## src/rtl/decode.sv

```systemverilog
// ---------------------------------------------------------------------------
// decode : instruction-decode stage sitting directly behind fetch.
//
// Owns the fetch PC. It captures each assembled word on i_inst_valid, splits
// it into fields, extends the immediate and queues the result. Execute drains
// the queue through a valid/ready handshake. A redirect flushes the queue and
// restarts fetch at the new PC.
//
// Parameters
//   DEPTH          decoded-instruction FIFO entries (2 or 4)
//   RESET_PC       PC after reset
// Ports
//   i_clk          clock
//   i_rst_n        synchronous active-low reset
//   i_inst         assembled word from fetch
//   i_inst_valid   one-cycle "word complete" pulse from fetch
//   o_fetch_pc     PC register, drives fetch i_pc
//   o_fetch_rst    active-high fetch restart (combinational)
//   i_redirect     execute requests a PC change
//   i_redirect_pc  redirect target
//   o_valid        FIFO head valid
//   i_ready        execute accepts the head
//   o_pc, o_opcode, o_rd, o_rs1, o_rs2, o_imm, o_illegal : head fields
//
// Build option
//   DECODE_ILLEGAL_HALT_EN  when defined, pushing opcode 6'h3F halts fetch
//                           until a redirect or reset.
// ---------------------------------------------------------------------------
module decode #(
    parameter int          DEPTH    = 2,
    parameter logic [31:0] RESET_PC = 32'h0
) (
    input  logic        i_clk,
    input  logic        i_rst_n,
    input  logic [31:0] i_inst,
    input  logic        i_inst_valid,
    output logic [31:0] o_fetch_pc,
    output logic        o_fetch_rst,
    input  logic        i_redirect,
    input  logic [31:0] i_redirect_pc,
    output logic        o_valid,
    input  logic        i_ready,
    output logic [31:0] o_pc,
    output logic [5:0]  o_opcode,
    output logic [4:0]  o_rd,
    output logic [4:0]  o_rs1,
    output logic [4:0]  o_rs2,
    output logic [31:0] o_imm,
    output logic        o_illegal
);

    localparam int PTR_W = $clog2(DEPTH);
    localparam int CNT_W = PTR_W + 1;
    localparam logic [CNT_W-1:0] FULL = CNT_W'(DEPTH);

    typedef struct packed {
        logic [31:0] pc;
        logic [5:0]  opcode;
        logic [4:0]  rd;
        logic [4:0]  rs1;
        logic [4:0]  rs2;
        logic [31:0] imm;
        logic        illegal;
    } entry_t;

    logic [31:0]      pc;
    logic [CNT_W-1:0] count;
    logic [PTR_W-1:0] wr_ptr;
    logic [PTR_W-1:0] rd_ptr;
    entry_t           mem [DEPTH];
    entry_t           dec;
    entry_t           head;
    logic             halted;
    logic             full;
    logic             push;
    logic             pop;

    // Combinational field split and immediate extension of the incoming word.
    always_comb begin
        dec         = '0;
        dec.pc      = pc;
        dec.opcode  = i_inst[31:26];
        dec.rd      = i_inst[25:21];
        dec.rs1     = i_inst[20:16];
        dec.rs2     = i_inst[15:11];
        dec.illegal = (i_inst[31:26] == 6'h3F);
        unique case (i_inst[31:30])
            2'b00:   dec.imm = 32'h0;
            2'b01:   dec.imm = {{16{i_inst[15]}}, i_inst[15:0]};
            2'b10:   dec.imm = {16'h0, i_inst[15:0]};
            default: dec.imm = {{4{i_inst[25]}}, i_inst[25:0], 2'b00};
        endcase
    end

    assign full    = (count == FULL);
    assign o_valid = (count != '0);
    assign push    = i_inst_valid && !full && !i_redirect && !halted;
    assign pop     = o_valid && i_ready;

    // Every completed word restarts fetch so its next read uses the new PC.
    assign o_fetch_rst = !i_rst_n || i_inst_valid || i_redirect || full || halted;
    assign o_fetch_pc  = pc;

    // Slots keep stale data after a pop, so the head is masked when empty.
    assign head      = o_valid ? mem[rd_ptr] : '0;
    assign o_pc      = head.pc;
    assign o_opcode  = head.opcode;
    assign o_rd      = head.rd;
    assign o_rs1     = head.rs1;
    assign o_rs2     = head.rs2;
    assign o_imm     = head.imm;
    assign o_illegal = head.illegal;

`ifndef DECODE_ILLEGAL_HALT_EN
    assign halted = 1'b0;
`endif

    always_ff @(posedge i_clk) begin
        if (!i_rst_n || i_redirect) begin
            pc     <= i_rst_n ? i_redirect_pc : RESET_PC;
            count  <= '0;
            wr_ptr <= '0;
            rd_ptr <= '0;
            for (int i = 0; i < DEPTH; i++) begin
                mem[i] <= '0;
            end
`ifdef DECODE_ILLEGAL_HALT_EN
            halted <= 1'b0;
`endif
        end else begin
            if (push) begin
                mem[wr_ptr] <= dec;
                wr_ptr      <= wr_ptr + PTR_W'(1);
                pc          <= pc + 32'd4;
`ifdef DECODE_ILLEGAL_HALT_EN
                if (dec.illegal) begin
                    halted <= 1'b1;
                end
`endif
            end
            if (pop) begin
                rd_ptr <= rd_ptr + PTR_W'(1);
            end
            if (push && !pop) begin
                count <= count + CNT_W'(1);
            end else if (pop && !push) begin
                count <= count - CNT_W'(1);
            end
        end
    end

endmodule
```

## config.mk

```make
export PLATFORM = ihp-sg13g2
export DESIGN_NAME = decode
export DESIGN_NICKNAME = d
export VERILOG_FILES = /design/src/rtl/decode.sv
export SDC_FILE = /design/constraint.sdc
export NUM_CORES = 1
export LEC_CHECK = 0
export BUFFER_PORTS_ARGS = -buffer_cell sg13g2_buf_2
export CORE_ASPECT_RATIO = 1.25
export CORE_MARGIN = 20
export CORE_UTILIZATION = 52
export DETAILED_ROUTE_END_ITERATION = 8
export PLACE_DENSITY = 0.79
export SLEW_MARGIN = 10
export SYNTH_ARGS = -nofsm -noshare
export SYNTH_HDL_FRONTEND = slang
export SYNTH_SLANG_ARGS = --single-unit
```

## constraint.sdc

```tcl
create_clock -name i_clk -period 1.3 [get_ports i_clk]
set_input_delay 0.195 -clock i_clk [delete_from_list [all_inputs] [get_ports i_clk]]
set_output_delay 0.195 -clock i_clk [all_outputs]
set_load 0.05 [all_outputs]
```

Yosys cells after proc, flatten, opt, wreduce, memory -nomap -nowiden
Memories as Yosys holds them, arrays and structs flattened. A register that Yosys moved wholly into a read port is not among the register bits.
Cells that the tools add are included.

word-level totals
  flip-flop bits (word level) = 36
  memory bits (writable) = 172
  output and inout port bits = 120
  memories kept = 1

cells by class
  $add $sub $neg = 5
  equal/unequal tests = 4
  multiplexer cells = 17
  reductions and logical operators = 19

memories
  name  words  width  rd ports  clocked after memory_dff  wr ports  RTL line  source
  mem   2      86     1         1                         2         70        entry_t mem [DEPTH];

operators by type and width
  kind                     number
  $mux W86                 2
  $mux W32                 3
  $pmux W32 S3             1
  $reduce_or A86 Y1        1
  $add A32 B3 Y32 const B  1
  $mux W1                  9
  $eq A6 B6 Y1 const B     1
  $reduce_bool A2 Y1       3
  $logic_and A1 B1 Y1      5
  $logic_not A1 Y1         5
  $eq A2 B2 Y1 const B     2
  $logic_or A1 B1 Y1       4
  $mux W2                  2
  $add A1 B1 Y1 const B    2
  $add A2 B1 Y2 const B    1
  $eq A2 B1 Y1 const B     1
  $logic_not A2 Y1         1
  $sub A2 B1 Y2 const B    1

Longest topological paths before layout
Gate-level depths: netlist of run 1.

  depth after elaboration = 9
  mapped depth = 9
  gate-level depth less buffers = 5

Worst setup path after synthesis of run 1
OpenSTA, ideal clock, no wires.

  path kind = register -> output
  from = register with a tool-made name
  to = output o_imm[28]
  arrival = 1269 ps
  required time = 1105 ps
  slack = -164 ps
  stages on the path, launching flop included = 7
  buffers on the path = 4
  cells stage by stage = dfrbpq_1 > buf_1 > buf_1 > buf_1 > nand2_1 > a21oi_1 > buf_1

RTL lines
  what           RTL line  source
  end, declared  48        output logic [31:0] o_imm,

==> summary.md, run 1 <==
| Metric | Value |
|---|---|
| Rel. slew slack | `85.1%` |
| Pre-CTS setup slack | `-0.0607 ns` |
| Synth cell types | `35` |
| Period utilisation layout | `105%` |
| CP endpoint kind | `output pin` |
| CTS Buf Count | `31` |
| LEAKAGE | `between 800 and 900 nW` |
| Fillers | `approximately 1.5k` |
| Max clock buf depth | `3` |
| CP max stage cell | `dfrbpq_2` |
| PortBufs | `188` |
| Global-route wire length before repair | `70300 um` |
| Largest net degree at the start of global routing | `9` |
| Crit Path Max Fanout | `8` |
| CTS root buf | `buf_8` |
| Avg WL per Cell | `27.9 um` |
| Gpl congestion | `approximately 0.55` |
| Clk sinks | `201` |
| Initial antenna violation count | `0` |
| Synthesized area per cell | `15.6 um2` |
| Htree depth | `2` |
| Most frequent cells in the layout | `tiehi (201), dfrbpq_1 (189), nand2_1 (174), buf_2 (139), buf_8 (131)` |
| FP Rows | `56` |
| Final setup margin | `-0.0699 ns` |
| WP data arrival | `1.17 ns` |
| Global route total overflow | `0` |
| Post-DP HPWL | `34400 um` |
| Clock tree from TritonCTS | `built` |
| Setup CP Type | `reg2out` |
| Cell area after synthesis | `between 15000 and 20000 um2` |
| Biggest area consumer among synthesized cells | `dfrbpq_1` |
| Core Util, Final | `75.0%` |
| Most common cell after layout, fill and taps aside | `tiehi` |
| Vias | `10.1k` |
| Tapcells | `0` |
| Number of vias per cell | `5.81` |
| Share of cells above drive strength 1 | `28.5%` |
| Setup violators final | `28` |
| Max-slew violations | `0` |
| Initial DRC count | `just under 700` |
| Synth Instances | `between 1k and 1.5k` |
| Max Freq | `730 MHz` |
| Maxcap violations | `0` |
| Synthesis Warnings | `1` |
| Critical path, cell by cell | `buf_8 > buf_8 > nand2_2 > a21oi_2 > buf_8 > buf_8` |
| CP dominant cell by count | `buf_8` |
| Post-DP Area | `22800 um2` |
| Drt total wl | `48600 um` |
| RSZ-0062 raised after global routing | `yes` |
| Synth Flop Type | `dfrbpq_1` |
| Synthesized flop and latch total | `about 200` |
| Worst Hold Class | `in2reg` |
| Antenna Diode Count | `0` |
| Number of antenna-violating nets in the routed design | `0` |
| Synth area leaders | `dfrbpq_1 (51%), nand2_1 (7.7%), a21oi_1 (7.0%), o21ai_1 (5.9%), nand2b_1 (4.0%)` |
| Min cycle time layout | `about 1.4 ns` |
| Max-fanout violation count | `0` |
| Fin area | `about 27000 um2` |
| Final net count | `about 1.8k` |
| Worst EP required | `1.11 ns` |
| Non-filler cells, final | `about 1.7k` |
| Die area | `54500 um2` |
| Yosys top cell area share | `50.7%` |
| DRC Markers | `0` |
| Clock Latency Late Sink | `0.30 ns` |
| Final Hold Viols | `0` |
| Die height | `256 um` |
| Crit-path max cell delay | `between 0.2 and 0.3 ns` |
| Drt pass-1 iters | `5` |
| IO Pins | `189` |
| Status | `finished, violations left` |
| Sequential area share after synthesis | `50.7%` |
| Slew @ Worst Pin | `0.372 ns` |
| PwrDens | `554 nW/um2` |
| Number of global-route vias before repair | `9907` |
| Initial Util | `53.3%` |
| Core Region | `36500 um2` |
| Placed cell count | `around 1.7k` |
| Total Routing Usage GR | `11.1%` |
| Area Growth Syn to Fin | `40.7%` |
| Chip Width | `213 um` |
| Clock slew at reported path FFs | `0.03 ns` |
| Worst vdd rail ir drop | `around 17 mV` |
| Setup Skew | `~0.0077 ns` |
| CP Launch Type | `register` |
| Failing checks | `setup timing` |
-- Yosys cell counts, types with 2 or more instances --
master,n
and3_1,3
nor2_1,12
nand3_1,15
a22oi_1,70
buf_16,3
o21ai_1,127
mux2_1,5
nor3_1,9
buf_1,86
dfrbpq_1,201
buf_2,27
nor3_2,3
nand3b_1,2
nor4_2,10
nor2b_1,8
buf_4,9
a221oi_1,2
and2_1,11
buf_8,24
nor4_1,3
nand2_1,207
nand2b_1,85
and4_1,5
xnor2_1,20
a21oi_2,2
xor2_1,7
inv_1,124
nand4_1,13
a21oi_1,151
-- what timing repair did --
item / CTS / global route
hold buffers: 0 / 0
gates resized for setup: 297 / 126
setup endpoints to repair: 106 / 188
cloned: 0 / 0
pin swaps: 49 / 57
setup buffers: 10 / 17
-- cell families after synthesis --
logic type      count (synthesis)  synth area share, %
simple gates                  389                 17.3
buf+inv                       274                 12.3
mux                             5                0.467
other cells                     1               0.0373
compound gates                353                 17.2
xor+xnor                       27                 2.02
flops                         201                 50.7
-- per-layer routing --
metal / wire length [um] / up-vias / track usage [%]
Metal1: - / 5043 / -
Metal2: 27700 / 4728 / 30.7
Metal3: 18500 / 366 / 14.9
Metal4: 2500 / 0 / 0.579
Metal5: 0 / - / 0
-- per-stage QoR --
| step | hold slack (ns) | setup TNS (ns) | total power (W) |
|---|---|---|---|
| after detailed placement | 0.276 | -2.01 | 0.00965 |
| after global placement | 0.272 | 0 | 0.00963 |
| after global routing | 0.0494 | -6.62 | 0.0155 |
| after floorplan | 0.263 | 0 | 0.00933 |
| after CTS | 0.0547 | -1.32 | 0.0150 |
| final | 0.0757 | -0.676 | 0.0152 |
-- worst paths after layout --
check / start / to / slack, ns / cells after the start
max reg2reg: o_fetch_pc[9]$_DFFE_PP_ / o_fetch_pc[29]$_DFFE_PP_ / 0.01 / 8
min: i_redirect_pc[29] / o_fetch_pc[29]$_DFFE_PP_ / 0.08 / 3
min reg2reg: mem[0][23]$_SDFFCE_PN0P_ / mem[0][23]$_SDFFCE_PN0P_ / 0.28 / 2
max: register / o_imm[28] / -0.07 / 6
-- report_power, final --
part | internal [W] | switching (W) | total, W
Clock | 0.00350 | 0.00185 | 0.00535
Sequential | 0.00855 | 0.0000612 | 0.00861
Combinational | 0.000455 | 0.000732 | 0.00119
-- critical path: cells and delay by family, from the launching register on --
kind | cells | cell delay (ns)
flip-flops | 1 | 0.25
buffers and inverters | 4 | 0.42
AO/OA/AOI/OAI | 1 | 0.14
AND/OR/NAND/NOR | 1 | 0.05
-- sequential cells by signal, indices dropped and copies added (netlist names), named ones only --
| name | cells |
|---|---|
| wr_ptr | 1 |
| o_fetch_pc | 32 |
| mem | 164 |
| count | 2 |
| rd_ptr | 1 |
-- area by class of cell --
class	count	area (um2)	share of cell area, %
flip-flops and latches	201	9870	36.1
multi-input cells	774	7800	28.5
repair buffers	408	6090	22.3
tie cells	201	1460	5.34
clock buffers	34	1430	5.24
inverters	125	682	2.50
clock inverters	1	5.44	0.0199
(Power assumes the default switching activity.)
==> run 2: changes to the inputs <==
- ABC_AREA: not set -> 1
- CORE_UTILIZATION: 52 -> 51
- PLACE_DENSITY: 0.79 -> 0.78
==> run 2 against run 1 <==
Against the previous run: the flow still finishes with violations (setup timing); count of clock-buffer cells in the layout unchanged; via count grew 1.5%; setup slack lost 0.72 ns; die area down 4.6%; hold slack worse by 0.0072 ns; routed wire length rose by 0.95%; sequential share of layout area is 0.19 points lower; total power grew 1.4%; final cell count up 0.86%; critical path type is now reg2reg; critical endpoint is now o_fetch_pc[31]$_DFFE_PP_.
==> summary.md, run 2 <==
| Metric | Value |
|---|---|
| Status | `finished, violations left` |
| Failing checks | `setup timing` |
| CTS Buf Count | `31` |
| Number of antenna-violating nets in the routed design | `0` |
| Most frequent cells in the layout | `o21ai_1 (221), tiehi (201), dfrbpq_1 (195), nand2_1 (191), inv_1 (164)` |
| Total Routing Usage GR | `11.3%` |
| Synth cell types | `22` |
| Die area | `52000 um2` |
| Synthesis Warnings | `1` |
| # hold bufs at CTS | `0` |
| Max reg flops | `between 150 and 200` |
| Post-synth top cells | `o21ai_1 (221), nand2_1 (204), dfrbpq_1 (201)` |
| Max clock buf depth | `3` |
| Largest reg by FF count | `mem` |
| PwrDens | `560 nW/um2` |
| Max Freq | `478 MHz` |
| Global-route wire length before repair | `~68000 um` |
| Clock slew at reported path FFs | `0.03 ns` |
| CP Launch Type | `register` |
| Max-fanout violation count | `0` |
| Setup violators final | `103` |
| Most common cell in the synthesized netlist | `o21ai_1` |
| Clock Latency Late Sink | `0.30 ns` |
| Gpl congestion | `0.534` |
| Drt total wl | `49100 um` |
| Area Growth Syn to Fin | `52.4%` |
| Tapcells | `0` |
| Number of global-route vias before repair | `9832` |
| Worst Hold Class | `in2reg` |
| Crit Path Max Fanout | `3` |
| Min cycle time layout | `2.09 ns` |
| Htree depth | `2` |
| Yosys top cell area share | `around 55%` |
| Max-slew violations | `0` |
| FP Rows | `54` |
| Die height | `~250 um` |
| Avg WL per Cell | `27.9 um` |
| Global route total overflow | `0` |
| Worst EP required | `1.48 ns` |
| Setup Skew | `0.00667 ns` |
| RSZ-0062 raised after global routing | `yes` |
| IO Pins | `189` |
| Antenna Diode Count | `0` |
| Placed cell count | `1678` |
| Slew @ Worst Pin | `about 0.32 ns` |
| Maxcap violations | `0` |
| Share of cells above drive strength 1 | `26.7%` |
| Largest net degree at the start of global routing | `9` |
| PortBufs | `188` |
| DRC Markers | `0` |
| Worst vdd rail ir drop | `~13 mV` |
| Biggest area consumer among synthesized cells | `dfrbpq_1` |
| Drt pass-1 iters | `5` |
| CTS root buf | `buf_8` |
| Initial antenna violation count | `0` |
| Cell area after synthesis | `18000 um2` |
| CP endpoint kind | `register` |
| Clock tree from TritonCTS | `built` |
| Chip Width | `208 um` |
| Hold WS | `between 0.06 and 0.07 ns` |
| Sequential area share after synthesis | `54.7%` |
| Synth Instances | `approximately 1.2k` |
| Rel. slew slack | `between 80% and 90%` |
| TNS Setup | `-12.13 ns` |
| Initial Util | `a little over half` |
| Non-filler cells, final | `between 1.5k and 2k` |
| Final Hold Viols | `0` |
| Synth area leaders | `dfrbpq_1 (55%), o21ai_1 (11%), nand2_1 (8.2%), inv_1 (5.3%), buf_1 (4.9%)` |
| Post-DP HPWL | `33900 um` |
| Vias | `roughly 10k` |
| Final net count | `between 1.5k and 2k` |
| Synthesized area per cell | `14.9 um2` |
| Most common cell after layout, fill and taps aside | `o21ai_1` |
| Synthesized flop and latch total | `201` |
| Number of vias per cell | `5.85` |
| WP data arrival | `2.27 ns` |
| Final setup margin | `-0.793 ns` |
| Setup CP Type | `reg2reg` |
| Core Region | `about 34000 um2` |
| Initial DRC count | `between 700 and 800` |
| Period utilisation layout | `161%` |
| LEAKAGE | `719 nW` |
| Clk sinks | `201` |
| Synth Flop Type | `dfrbpq_1` |
[run 2: cell count changes after synthesis, moves of 10 or more]
cell	delta
xnor2_1	-20
and2_1	-11
o21ai_1	+94
buf_2	-26
buf_1	+35
nand3_1	+18
a22oi_1	-29
nand2b_1	-84
a21oi_1	-77
a221oi_1	+46
nor4_2	-10
buf_8	-24
inv_1	+53
nor2_1	+50
[run 2: path summary, 6_finish.rpt]
kind | cells after the start | end | slack [ns] | startpoint
max | 16 | o_fetch_pc[31]$_DFFE_PP_ | -0.79 | o_fetch_pc[3]$_DFFE_PP_
max reg2reg | 16 | o_fetch_pc[31]$_DFFE_PP_ | -0.79 | o_fetch_pc[3]$_DFFE_PP_
min reg2reg | 2 | mem[0][85]$_SDFFCE_PN0P_ | 0.29 | mem[0][85]$_SDFFCE_PN0P_
min | 2 | count[1]$_SDFFE_PP0P_ | 0.07 | i_ready
[run 2: repair_timing]
item / in CTS / in global routing
resized for setup: 279 / 167
setup buffers: 22 / 32
gates cloned: 0 / 0
pin swaps: 63 / 55
endpoints found under the setup margin: 141 / 254
[run 2: where the power goes]
group | switching [W] | internal (W)
Sequential | 0.0000798 | 0.00861
Combinational | 0.000827 | 0.000493
Clock | 0.00185 | 0.00350
[run 2: final cells by class]
class | count | area, um2
Clock buffer | 34 | 1430
Clock inverter | 1 | 5.44
Fill cell | 1216 | 6740
Timing Repair Buffer | 442 | 7060
Inverter | 178 | 1030
Sequential cell | 201 | 9860
Multi-Input combinational cell | 702 | 6610
Tie cell | 201 | 1460
[run 2: cells by family (layout without fill, tap and decap cells)]
group	Yosys count	in the layout	synth area share, %
AOI/OAI and AO/OA	384	384	21.2
and+or+nand+nor	316	316	13.5
buffers and inverters	301	655	10.4
DFF	201	201	54.7
xor gates and xnor gates	2	2	0.161
other	1	201	0.0403
[run 2: through the flow]
stage                     setup slack [ns]  instance area [um2]  total power, W  util, %
after floorplan                     -0.775                19500         0.00938        -
after global placement              -0.647                22400         0.00981     65.4
after detailed placement            -0.776                22400         0.00984     65.4
after CTS                           -0.802                26100          0.0152     76.2
after global routing                -0.950                27500          0.0157     80.3
final                               -0.793                27500          0.0154     80.3
[run 2: metal layers]
layer | track usage, % | vias up | share of wire (%) | routed length [um]
Metal5 | 0 | - | 0.071 | 35
Metal4 | 0.391 | 8 | 7.2 | 3540
Metal3 | 16.0 | 511 | 38 | 18700
Metal2 | 30.2 | 4715 | 55 | 26900
Metal1 | - | 5054 | - | -
[run 2: critical path, cell delays in order, from the launching register on]
cell and delay [ns]:
dfrbpq_2 0.19, nand2_2 0.06, nor3_2 0.09, nand4_1 0.18, nor3_2 0.14, nand4_1 0.14, buf_2 0.12, nor3_2 0.10
nand4_1 0.18, nor3_2 0.12, nand4_1 0.11, buf_2 0.12, nor3_2 0.15, nand2_2 0.09, nand2_1 0.04, nand3_1 0.07
a21oi_1 0.08
==> run 3: changes to the inputs <==
--- a/config.mk
+++ b/config.mk
@@ -18 +18,2 @@
 export SYNTH_SLANG_ARGS = --single-unit
+export TNS_END_PERCENT = 1
==> constraint.sdc (replaced) <==
create_clock -name i_clk -period 1.3 [get_ports i_clk]
set_input_delay 0 -clock i_clk [delete_from_list [all_inputs] [get_ports i_clk]]
set_output_delay 0 -clock i_clk [all_outputs]
set_load 0.05 [all_outputs]
==> run 3 against run 2 <==
Against the previous run: the flow still finishes with violations (setup timing); register-to-register slack better by 0.04 ns; design area down 8.9%; total power down 1.1%; flip-flop and latch count unchanged; final cell count up 1.2%; setup slack better by 0.043 ns; clock power down 1%; clock skew up 0.0018 ns; critical path depth up 2; sequential share of layout area up 3.5 points; via count down 4.1%; combinational power down 8%; critical path type unchanged; critical endpoint unchanged; largest cell class unchanged; largest power group unchanged.
==> summary.md, run 3 (synthesis results as in run 2) <==
| Metric | Value |
|---|---|
| Max-slew violations | `0` |
| Net Sw Power | `0.00264 W` |
| RSZ-0062 raised after global routing | `yes` |
| Rel. slew slack | `89.2%` |
| Failing checks | `setup timing` |
| CP endpoint kind | `register` |
| Die area | `roughly 52000 um2` |
| Metal3 WL post-DR | `between 15000 and 20000 um` |
| FP Rows | `54` |
| R2R setup slack | `-0.75 ns` |
| Maxcap violations | `0` |
| Total Power | `0.0152 W` |
| Max clock buf depth | `3` |
| Period utilisation layout | `158%` |
| Avg WL per Cell | `24.4 um` |
| Tapcells | `0` |
| Setup violators final | `19` |
| Setup Skew | `around 0.0084 ns` |
| Number of vias per cell | `5.54` |
| Vias | `9863` |
| Global route total overflow | `0` |
| Worst Hold Class | `in2reg` |
| Clock tree from TritonCTS | `built` |
| Area Growth Syn to Fin | `38.8%` |
| Min cycle time layout | `2.05 ns` |
| Metal4 WL | `1970 um` |
| Max Freq | `488 MHz` |
| TNS Setup | `-7.52 ns` |
| Most common cell after layout, fill and taps aside | `o21ai_1` |
| Initial antenna violation count | `0` |
| Largest reg by FF count | `mem` |
| Global-route wire length before repair | `66900 um` |
| Initial Util | `roughly 53%` |
| CP Launch Type | `register` |
| Post-DP HPWL | `roughly 33000 um` |
| Drt pass-1 iters | `4` |
| CTS Buf Count | `31` |
| Total Routing Usage GR | `10.9%` |
| Initial DRC count | `594` |
| Crit Path Max Fanout | `3` |
| Worst EP required | `1.47 ns` |
| CTS root buf | `buf_8` |
| Int Pwr | `0.0126 W` |
| Max-fanout violation count | `0` |
| Fillers | `between 1.5k and 2k` |
| Clock Latency Late Sink | `about 0.3 ns` |
| Clock power share | `a little over a third` |
| Gpl congestion | `~0.54` |
| Core Region | `roughly 34000 um2` |
| Fin area | `~25000 um2` |
| Clock slew at reported path FFs | `0.03 ns` |
| Htree depth | `2` |
| PortBufs | `between 150 and 200` |
| Max reg flops | `164` |
| DRC Markers | `0` |
| WP data arrival | `2.22 ns` |
| Chip Width | `208 um` |
| Final net count | `1847` |
| Flop pwr share | `57.1%` |
| Logic pwr share | `8.0%` |
| Worst vdd rail ir drop | `around 16 mV` |
| Most frequent cells in the layout | `o21ai_1 (221), buf_2 (210), tiehi (201), nand2_1 (200), dfrbpq_1 (197)` |
| LEAKAGE | `763 nW` |
| Number of global-route vias before repair | `9785` |
| PwrDens | `between 600 and 700 nW/um2` |
| Slew @ Worst Pin | `0.271 ns` |
| IO Pins | `about 190` |
| Status | `finished, violations left` |
| Clk sinks | `201` |
| Antenna Diode Count | `0` |
| Post-DP Area | `22100 um2` |
| Number of antenna-violating nets in the routed design | `0` |
| Drt total wl | `43400 um` |
| Sw Ratio | `17.4%` |
| Share of cells above drive strength 1 | `between 10% and 20%` |
| Largest net degree at the start of global routing | `9` |
| Final Hold Viols | `0` |
| Final setup margin | `-0.750 ns` |
| Setup CP Type | `reg2reg` |
| WL Metal2 | `23500 um` |
| Die height | `roughly 250 um` |
## run 3: cell types whose count changed in the layout (fill, tap and decap cells not counted), moves of 11 or more
cell / previous run / this run
buf_2: 137 / 210
buf_8: 93 / 23
dlygate4sd3_1: 0 / 66
buf_16: 72 / 30
a21oi_1: 33 / 72
a21oi_2: 41 / 2
buf_4: 73 / 37
buf_1: 101 / 131
inv_1: 164 / 175
## run 3: metal layers
metal / global-route usage, % / part of all wire, %
Metal2: 29.1 / 54
Metal3: 15.8 / 41
Metal4: 0.213 / 4.6
Metal5: 0 / 0.11
## run 3: metrics by stage
| step | instances | worst slack [ns] | hold slack (ns) | util [%] |
|---|---|---|---|---|
| 4_1_cts | 1778 | -0.719 | 0.0230 | 72.3 |
| 3_3_place_gp | 1675 | -0.619 | 0.174 | 64.6 |
| 2_1_floorplan | 1405 | -0.792 | 0.0865 | - |
| 6_report | 1780 | -0.750 | 0.0295 | 73.1 |
| 5_1_grt | 1780 | -0.902 | 0.0455 | 73.1 |
| 3_5_place_dp | 1675 | -0.725 | 0.179 | 64.6 |
## run 3: critical path, cell delays in order (launching register included)
cell and delay (ns):
dfrbpq_2 0.19, inv_2 0.03, nor3_2 0.10, nand4_1 0.11
buf_2 0.11, nor3_2 0.10, nand4_1 0.11, buf_2 0.11
nor3_2 0.10, nand4_1 0.11, buf_2 0.11, nor3_2 0.08
nand4_1 0.10, buf_2 0.11, nor3_2 0.13, buf_1 0.11
nand3_1 0.07, nand3_1 0.06, a21oi_1 0.06
## run 3: cell type report
cell class,instances,area (um2),share of cell area (%)
sequential,201,9850,39.4
inverter,178,980,3.92
clock buffer,34,1430,5.73
timing repair buffer,463,4940,19.8
tie,201,1460,5.83
clock inverter,1,5.44,0.0218
multi-input combinational,702,6330,25.3
## run 3: final timing paths
path,startpoint,end,cells after the start
max,o_fetch_pc[4]$_DFFE_PP_,o_fetch_pc[31]$_DFFE_PP_,18
min,i_redirect,count[1]$_SDFFE_PP0P_,4
max reg2reg,o_fetch_pc[4]$_DFFE_PP_,o_fetch_pc[31]$_DFFE_PP_,18
min reg2reg,mem[0][76]$_SDFFCE_PN0P_,mem[0][76]$_SDFFCE_PN0P_,2
## run 3: timing repair
item,4_1_cts,5_1_grt
endpoints found under the setup margin,97,197
setup buffers,2,2
hold buffers,66,0
pin swaps,6,8
endpoints found under the hold margin,107,0
gates resized for setup,31,61
## run 3: power groups by stage
stage / Combinational, W / Sequential (W) / Clock, W
after global routing: 0.00133 / 0.00869 / 0.00553
after floorplan: 0.000640 / 0.00873 / 0
final: 0.00122 / 0.00868 / 0.00530
after CTS: 0.00118 / 0.00868 / 0.00533
after global placement: 0.00103 / 0.00874 / 0
after detailed placement: 0.00105 / 0.00875 / 0
